===== config.mk =====
export PLATFORM = ihp-sg13g2
export DESIGN_NAME = split_route_ctrl
export DESIGN_NICKNAME = d
export VERILOG_FILES = /design/src/rtl/split_ctrl_pkg.sv /design/src/rtl/split_credit_ctr.sv /design/src/rtl/split_route_ctrl.sv
export SDC_FILE = /design/constraint.sdc
export NUM_CORES = 1
export LEC_CHECK = 0
export BUFFER_PORTS_ARGS = -buffer_cell sg13g2_buf_2
export CAP_MARGIN = 10
export CORE_AREA = 20 20 83 86
export DETAILED_ROUTE_END_ITERATION = 12
export DIE_AREA = 0 0 103 106
export REMOVE_ABC_BUFFERS = 1
export SLEW_MARGIN = 20
export SYNTH_ARGS = -nofsm -noshare
export SYNTH_HDL_FRONTEND = slang
export SYNTH_HIERARCHICAL = 1
export SYNTH_SLANG_ARGS = --single-unit
export TNS_END_PERCENT = 1

===== constraint.sdc =====
create_clock -name CLK -period 2.02 [get_ports CLK]
set_input_delay 0.404 -clock CLK [delete_from_list [all_inputs] [get_ports CLK]]
set_output_delay 0.404 -clock CLK [all_outputs]
set_load 0.05 [all_outputs]

===== src/rtl/split_ctrl_pkg.sv =====
// Shared types and helpers for the packet-level 1-in/2-out split scheduler.
package split_ctrl_pkg;

   typedef enum logic [1:0] {IDLE, ROUTE0, ROUTE1} split_state_t;

   localparam int STAT_W = 16;

   function automatic int cred_w(int c);
      return $clog2(c + 1);
   endfunction

endpackage


===== src/rtl/split_credit_ctr.sv =====
// Per-output credit counter: saturates at CREDITS and flags a sticky error on an
// over-return.
module split_credit_ctr
   import split_ctrl_pkg::*;
#(
   parameter int CREDITS = 4,
   localparam int CW = cred_w(CREDITS)
) (
   input  logic          CLK,
   input  logic          RESET,
   input  logic          consume,
   input  logic          ret,
   output logic [CW-1:0] count,
   output logic          nonzero,
   output logic          err
);

   localparam logic [CW-1:0] FULL = CW'(CREDITS);

   always_ff @(posedge CLK or posedge RESET) begin
      if (RESET) begin
         count <= FULL;
         err   <= 1'b0;
      end else begin
         // A return with every slot already free is a downstream protocol error.
         if (ret && count == FULL)
            err <= 1'b1;
         if (consume && !ret)
            count <= count - CW'(1);
         else if (ret && !consume && count != FULL)
            count <= count + CW'(1);
      end
   end

   assign nonzero = (count != '0);

endmodule


===== src/rtl/split_route_ctrl.sv =====
// Packet scheduler steering each packet (token on Sel) to Out0 or Out1 under credit flow control.
// Build option: SPLIT_STATS_EN adds per-output completed-packet counters.
//
// state  | meaning
// IDLE   | waiting for a route token; no flits accepted
// ROUTE0 | forwarding flits of the current packet to Out0 until the tail
// ROUTE1 | forwarding flits of the current packet to Out1 until the tail
module split_route_ctrl
   import split_ctrl_pkg::*;
#(
   parameter int W       = 1,
   parameter int CREDITS = 4
) (
   input  logic         CLK,
   input  logic         RESET,
   input  logic         Sel_data,
   input  logic         Sel_valid,
   output logic         Sel_ready,
   input  logic [W-1:0] In_data,
   input  logic         In_tail,
   input  logic         In_valid,
   output logic         In_ready,
   output logic [W-1:0] Out0_data,
   output logic         Out0_tail,
   output logic         Out0_valid,
   input  logic         Out0_ready,
   input  logic         Out0_credit,
   output logic [W-1:0] Out1_data,
   output logic         Out1_tail,
   output logic         Out1_valid,
   input  logic         Out1_ready,
   input  logic         Out1_credit,
   output logic         credit_err
`ifdef SPLIT_STATS_EN
   ,
   output logic [STAT_W-1:0] pkt_cnt0,
   output logic [STAT_W-1:0] pkt_cnt1
`endif
);

   localparam int CW = cred_w(CREDITS);

   split_state_t   state;
   logic [CW-1:0]  credit0, credit1;
   logic           cnz0, cnz1, err0, err1;
   logic           rdy0, rdy1, in_fire, sel_fire, load0, load1;
   logic           unused_credit;

   assign rdy0      = (state == ROUTE0) && cnz0 && (!Out0_valid || Out0_ready);
   assign rdy1      = (state == ROUTE1) && cnz1 && (!Out1_valid || Out1_ready);
   assign Sel_ready = !RESET && (state == IDLE);
   assign In_ready  = !RESET && (rdy0 || rdy1);
   assign sel_fire  = Sel_valid && Sel_ready;
   assign in_fire   = In_valid && In_ready;
   assign load0     = in_fire && (state == ROUTE0);
   assign load1     = in_fire && (state == ROUTE1);

   always_ff @(posedge CLK or posedge RESET) begin
      if (RESET) begin
         state      <= IDLE;
         Out0_data  <= '0;
         Out0_tail  <= 1'b0;
         Out0_valid <= 1'b0;
         Out1_data  <= '0;
         Out1_tail  <= 1'b0;
         Out1_valid <= 1'b0;
      end else begin
         case (state)
            IDLE:    if (sel_fire) state <= Sel_data ? ROUTE1 : ROUTE0;
            ROUTE0,
            ROUTE1:  if (in_fire && In_tail) state <= IDLE;
            default: state <= IDLE;
         endcase
         // Load wins over unload so the register can drain and refill in one cycle.
         if (load0) begin
            Out0_data  <= In_data;
            Out0_tail  <= In_tail;
            Out0_valid <= 1'b1;
         end else if (Out0_valid && Out0_ready) begin
            Out0_valid <= 1'b0;
         end
         if (load1) begin
            Out1_data  <= In_data;
            Out1_tail  <= In_tail;
            Out1_valid <= 1'b1;
         end else if (Out1_valid && Out1_ready) begin
            Out1_valid <= 1'b0;
         end
      end
   end

   split_credit_ctr #(.CREDITS(CREDITS)) u_cred0 (
      .CLK(CLK), .RESET(RESET), .consume(load0), .ret(Out0_credit),
      .count(credit0), .nonzero(cnz0), .err(err0)
   );

   split_credit_ctr #(.CREDITS(CREDITS)) u_cred1 (
      .CLK(CLK), .RESET(RESET), .consume(load1), .ret(Out1_credit),
      .count(credit1), .nonzero(cnz1), .err(err1)
   );

   assign credit_err    = err0 || err1;
   assign unused_credit = ^{credit0, credit1};

`ifdef SPLIT_STATS_EN
   always_ff @(posedge CLK or posedge RESET) begin
      if (RESET) begin
         pkt_cnt0 <= '0;
         pkt_cnt1 <= '0;
      end else begin
         if (Out0_valid && Out0_ready && Out0_tail)
            pkt_cnt0 <= pkt_cnt0 + STAT_W'(1);
         if (Out1_valid && Out1_ready && Out1_tail)
            pkt_cnt1 <= pkt_cnt1 + STAT_W'(1);
      end
   end
`endif

endmodule


==> impl_metrics.json, run 1 <==
{
  "r2r_slack_ps": 720,
  "grt_pass1_wl_mm": 4.154,
  "cts-buffers-inserted": 5,
  "drtAntennaViolNets": 0,
  "cp-start-kind": "flip-flop",
  "fp-row-count": 16,
  "clk_latency_ps": 180,
  "max-vdd-ir-drop_uv": 3436,
  "max-cap-violations": 0,
  "path_class": "reg -> out",
  "wl_metal4_um": 23,
  "skew_ps": 4.160,
  "remaining_drc_errors": 0,
  "core_um2": 3774,
  "wl_metal2_mm": 1.379,
  "min_period_ps": 1454,
  "maxClockFrequency_mhz": 687.6,
  "vias": 595,
  "io_pins": 20,
  "nets": 116,
  "synthCells": 79,
  "tapCellCount": 0,
  "p_leak_uw": 0.1391,
  "cts.clk_slew.worst_paths_ps": 50,
  "grt_pass1_vias": 648,
  "fp.dieH_um": 106,
  "r2r-end": "u_cred1/count[2]$_DFFE_PP1P_",
  "clock-sinks": 16,
  "r2r_start": "u_cred1/count[0]$_DFFE_PP0P_",
  "cts_tree": "built",
  "drv_slew": 0,
  "min_path_type": "reg -> reg",
  "ctsHoldBuffers": 0,
  "drive_gt1_share_pct": 34.95,
  "synth.avg_cell_area_um2": 18.56,
  "crit_path_end_kind": "primary output",
  "syn_area_um2": 1466,
  "dp.cells": 98,
  "relSlewSlack_pct": 85.62,
  "fin_crit_sh_pct": 71.99,
  "hold_viol": 0,
  "drt_iter0_drc": 43,
  "reg_top3": "u_cred0/count: 3 flops, u_cred1/count: 3 flops, state: 2 flops",
  "clock_path_buffers": 2,
  "dr.pass1.iters": 4,
  "hp-start": "u_cred0/err$_DFFE_PP0P_",
  "setup_viol": 0,
  "place_congestion": 0.4784,
  "hold_end": "u_cred0/err$_DFFE_PP0P_",
  "cp-startpoint": "u_cred0/count[0]$_DFFE_PP0P_",
  "metal3_length_mm": 1.109,
  "syn2layout_area_growth_pct": 14.85,
  "wl_per_cell_um": 24.39,
  "portBuffers": 19,
  "tightest_slew_ps": 360.6,
  "dieWidth_um": 103,
  "hpwlAfterDp_mm": 1.975,
  "drt_wl_total_mm": 2.512,
  "cts_setup_buffers": 0,
  "min_path_cells": 1,
  "rsz0062_at_grt": "no",
  "arrival_ps": 1050,
  "synth_warnings": 5,
  "antenna_found_initial": 0,
  "grt_max_degree": 9,
  "powerDensity_nw_per_um2": 696.9,
  "fin_cells": 103,
  "grt_usage_pct": 3.709,
  "drv_fanout": 0,
  "diodes": 0,
  "start_util_pct": 38.85,
  "overflow": 0,
  "root_buffer": "buf_2",
  "die_area_um2": 10920,
  "post_cts_resized": 0,
  "r2r_cells": 7,
  "viasPerCell": 5.777,
  "crit_path_max_fanout": 6,
  "status": "finished, final reports clean",
  "htree_levels": 2,
  "critical_path_required_ps": 1620,
  "tns_ps": 0
}
[placed cells by master (no fill, tap or decap), types with 2 or more instances in the layout]
| master | n |
|---|---|
| inv_1 | 5 |
| a21o_1 | 2 |
| nor2b_1 | 6 |
| nor2_2 | 2 |
| a21oi_1 | 2 |
| or2_1 | 4 |
| buf_2 | 24 |
| and2_1 | 2 |
| nand2_1 | 3 |
| or2_2 | 2 |
| nor2_1 | 4 |
| nor2b_2 | 5 |
| o21ai_1 | 2 |
| nor3_1 | 2 |
| dfrbpq_1 | 16 |
| mux2_1 | 4 |
| a22oi_1 | 6 |
| xnor2_1 | 4 |
[worst max-delay path, stage by stage (launching register included)]
cell and delay (ps):
dfrbpq_1 240, nor2_2 60, nand2_1 50, nand3b_1 120, or2_2 160, a21oi_1 70, buf_2 160
[stage by stage]
step / hold slack [ps] / utilization [%] / area [µm²] / total power, µW / setup slack [ps]
6_report: 288.5 / 44.62 / 1684 / 1173 / 565.8
5_1_grt: 298.2 / 44.62 / 1684 / 1246 / 458.6
4_1_cts: 292.4 / 44.62 / 1684 / 1187 / 547.8
3_5_place_dp: 278.6 / 43.41 / 1638 / 1068 / 579.7
3_3_place_gp: 274.6 / 43.41 / 1638 / 1062 / 634.9
2_1_floorplan: 262.7 / - / 1466 / 963.3 / 699.0
[area by class of cell]
class | instances | area [µm²]
multi-input combinational | 58 | 655.0
sequential | 16 | 783.8
timing repair buffer | 19 | 172.4
clock buffer | 5 | 45.36
inverter | 5 | 27.22
fill | 230 | 2090
[per-layer routing]
metal | vias up | global-route usage [%] | part of all wire, %
Metal1 | 331 | - | -
Metal2 | 258 | 9.149 | 55
Metal3 | 6 | 6.122 | 44
Metal5 | - | 0 | 0
Metal4 | 0 | 0 | 0.92
[worst max-delay path by stage]
stage	slack (ps)	endpoint	cells after the start
CTS	550	In_ready	6
detailed placement	580	u_cred1/count[2]$_DFFE_PP1P_	6
global route	460	In_ready	6
floorplan	700	In_ready	3
finish	570	In_ready	6
global placement	630	u_cred0/count[2]$_DFFE_PP1P_	6
[where the power goes]
group	switching, µW	internal [µW]
Combinational	205	160
Sequential	78.9	614
Clock	67.3	48.9
Total	351	822
No activity file was read; power rests on OpenSTA's default activity.
==> inputs of run 2 (changes only) <==
==> constraint.sdc (replaced) <==
create_clock -name CLK -period 1.2 [get_ports CLK]
set_input_delay 0.24 -clock CLK [delete_from_list [all_inputs] [get_ports CLK]]
set_output_delay 0.24 -clock CLK [all_outputs]
set_load 0.05 [all_outputs]
==> run 2 against run 1 <==
Against the previous run: sequential cell count unchanged; combinational power up 86%; core utilization is 2.4 points higher; first-iteration DRC count increased by 19%; via count is 8.7% higher; critical path type unchanged; largest power group unchanged.
==> impl_metrics.json, run 2 (synthesis gave the netlist of run 1 again) <==
{
  "drv_fanout": 0,
  "core_um2": 3774,
  "drt_iter0_drc": 51,
  "remaining_drc_errors": 0,
  "portBuffers": 19,
  "cts_tree": "built",
  "r2r_cells": 9,
  "p_comb_share_pct": 32.9,
  "power_uw": 2062,
  "clock_path_buffers": 2,
  "p_clk_share_pct": 9.5,
  "die_area_um2": 10920,
  "htree_levels": 2,
  "maxClockFrequency_mhz": 851.0,
  "tapCellCount": 0,
  "drv_slew": 0,
  "path_class": "reg -> out",
  "skew_ps": 5.798,
  "cp-startpoint": "u_cred0/count[1]$_DFFE_PP0P_",
  "tightest_slew_ps": 229.8,
  "clk_latency_ps": 180,
  "max-vdd-ir-drop_uv": 8889,
  "hold_viol": 0,
  "relSlewSlack_pct": 90.84,
  "syn2layout_area_growth_pct": 20.92,
  "diodes": 0,
  "metal2_usage_pct": 10.44,
  "swShare_pct": 30.45,
  "drt_wl_total_mm": 2.814,
  "final_area_um2": 1773,
  "overflow": 0,
  "reg_top3": "u_cred0/count: 3 flops, u_cred1/count: 3 flops, state: 2 flops",
  "max-cap-violations": 0,
  "fin_cells": 111,
  "io_pins": 20,
  "dp.cells": 102,
  "start_util_pct": 38.85,
  "cts.clk_slew.worst_paths_ps": 50,
  "placed_cell_area_um2": 1667,
  "cp-start-kind": "flip-flop",
  "dr.pass1.iters": 4,
  "p_leak_uw": 0.1335,
  "p_int_uw": 1434,
  "nets": 124,
  "rsz0062_at_grt": "yes",
  "dieWidth_um": 103,
  "fp.dieH_um": 106,
  "mostFrequentLayoutCells": "23 x buf_2, 12 x dfrbpq_1, 8 x buf_1, 6 x nor2b_1, 6 x a22oi_1",
  "r2r_slack_ps": 30,
  "grt_most_used_layer": "Metal2",
  "metal3_usage_pct": 5.629,
  "cts-buffers-inserted": 5,
  "drive_gt1_share_pct": 37.84,
  "clock-sinks": 16,
  "powerDensity_nw_per_um2": 1163,
  "grt_max_degree": 9,
  "root_buffer": "buf_2",
  "use_metal4_pct": 0,
  "wl_per_cell_um": 25.35,
  "place_congestion": 0.4850,
  "r2r-end": "u_cred0/count[2]$_DFFE_PP1P_",
  "setup_viol": 0,
  "crit_path_max_fanout": 4,
  "final_common_cell": "buf_2",
  "min_path_type": "in -> reg",
  "ctsHoldBuffers": 0,
  "cp-endpoint": "In_ready",
  "fin_crit_sh_pct": 97.93,
  "vias": 647,
  "status": "finished, final reports clean",
  "viasPerCell": 5.829,
  "min_period_ps": 1175,
  "hpwlAfterDp_mm": 2.100,
  "grt_usage_pct": 3.834,
  "crit_path_end_kind": "primary output",
  "grt_pass1_wl_mm": 4.356,
  "min_path_cells": 2,
  "drtAntennaViolNets": 0,
  "arrival_ps": 940,
  "antenna_found_initial": 0,
  "switching_power_uw": 628.0,
  "grt_pass1_vias": 703,
  "fp-row-count": 16,
  "critical_path_required_ps": 960,
  "pwr-share-seq_pct": 57.7,
  "r2r_start": "u_cred0/count[1]$_DFFE_PP0P_"
}
==> run 2: cell count changes in the layout (fill, tap and decap cells not counted), sizes merged <==
cell | previous run | this run
buf | 24 | 32
==> run 2: worst max-delay path, stage by stage (launching register included) <==
cell	delay (ps)
dfrbpq_2	220
nor2_2	60
nand2_1	40
nand3b_1	100
or2_2	150
a21oi_2	80
buf_8	110
==> run 2: area by class of cell <==
cell class / instances / area, µm²
clock buffers: 5 / 45.36
fillers: 229 / 2001
inverters: 5 / 27.22
multi-input cells: 58 / 664.1
flip-flops and latches: 16 / 791.1
repair buffers: 27 / 244.9
==> run 2: how the worst min path moves through the flow <==
stage,start,end,slack [ps]
after floorplan,u_cred1/err$_DFFE_PP0P_,u_cred1/err$_DFFE_PP0P_,260
after global placement,u_cred1/err$_DFFE_PP0P_,u_cred1/err$_DFFE_PP0P_,280
after detailed placement,u_cred0/err$_DFFE_PP0P_,u_cred0/err$_DFFE_PP0P_,280
after CTS,In_tail,state[0]$_DFFE_PP0P_,230
after global routing,In_data,Out1_data$_DFFE_PP0P_,240
final,In_tail,state[0]$_DFFE_PP0P_,240
==> run 2: timing repair <==
item / 4_1_cts / 5_1_grt
endpoints found under the setup margin: 1 / 7
pin swaps: 0 / 3
resized for setup: 7 / 1
endpoints found under the hold margin: 0 / 0
setup buffers: 1 / 3
gates cloned: 0 / 0
==> run 2: power by group through the flow <==
stage                     Clock (µW)  Sequential, µW  Combinational (µW)
final                            195            1190                 677
after floorplan                    0            1280                 344
after global routing             224            1210                 735
after global placement             0            1180                 619
after detailed placement           0            1180                 623
after CTS                        202            1180                 663
==> run 2: routing by layer <==
layer | up-vias | part of all wire (%) | wire, µm
Metal2 | 290 | 60 | 1679
Metal4 | 0 | 1.2 | 34
Metal1 | 347 | - | -
Metal3 | 10 | 39 | 1100
Metal5 | - | 0 | 0
==> run 2: through the flow <==
step	setup WS [ps]	util, %	setup TNS, ps	hold WS, ps
after CTS	11.12	46.30	0	232.3
final	24.85	46.97	0	243.8
after global placement	88.39	44.18	0	279.5
after detailed placement	56.33	44.18	0	280.5
after global routing	-63.98	46.97	-157.3	237.7
after floorplan	33.10	-	0	262.7
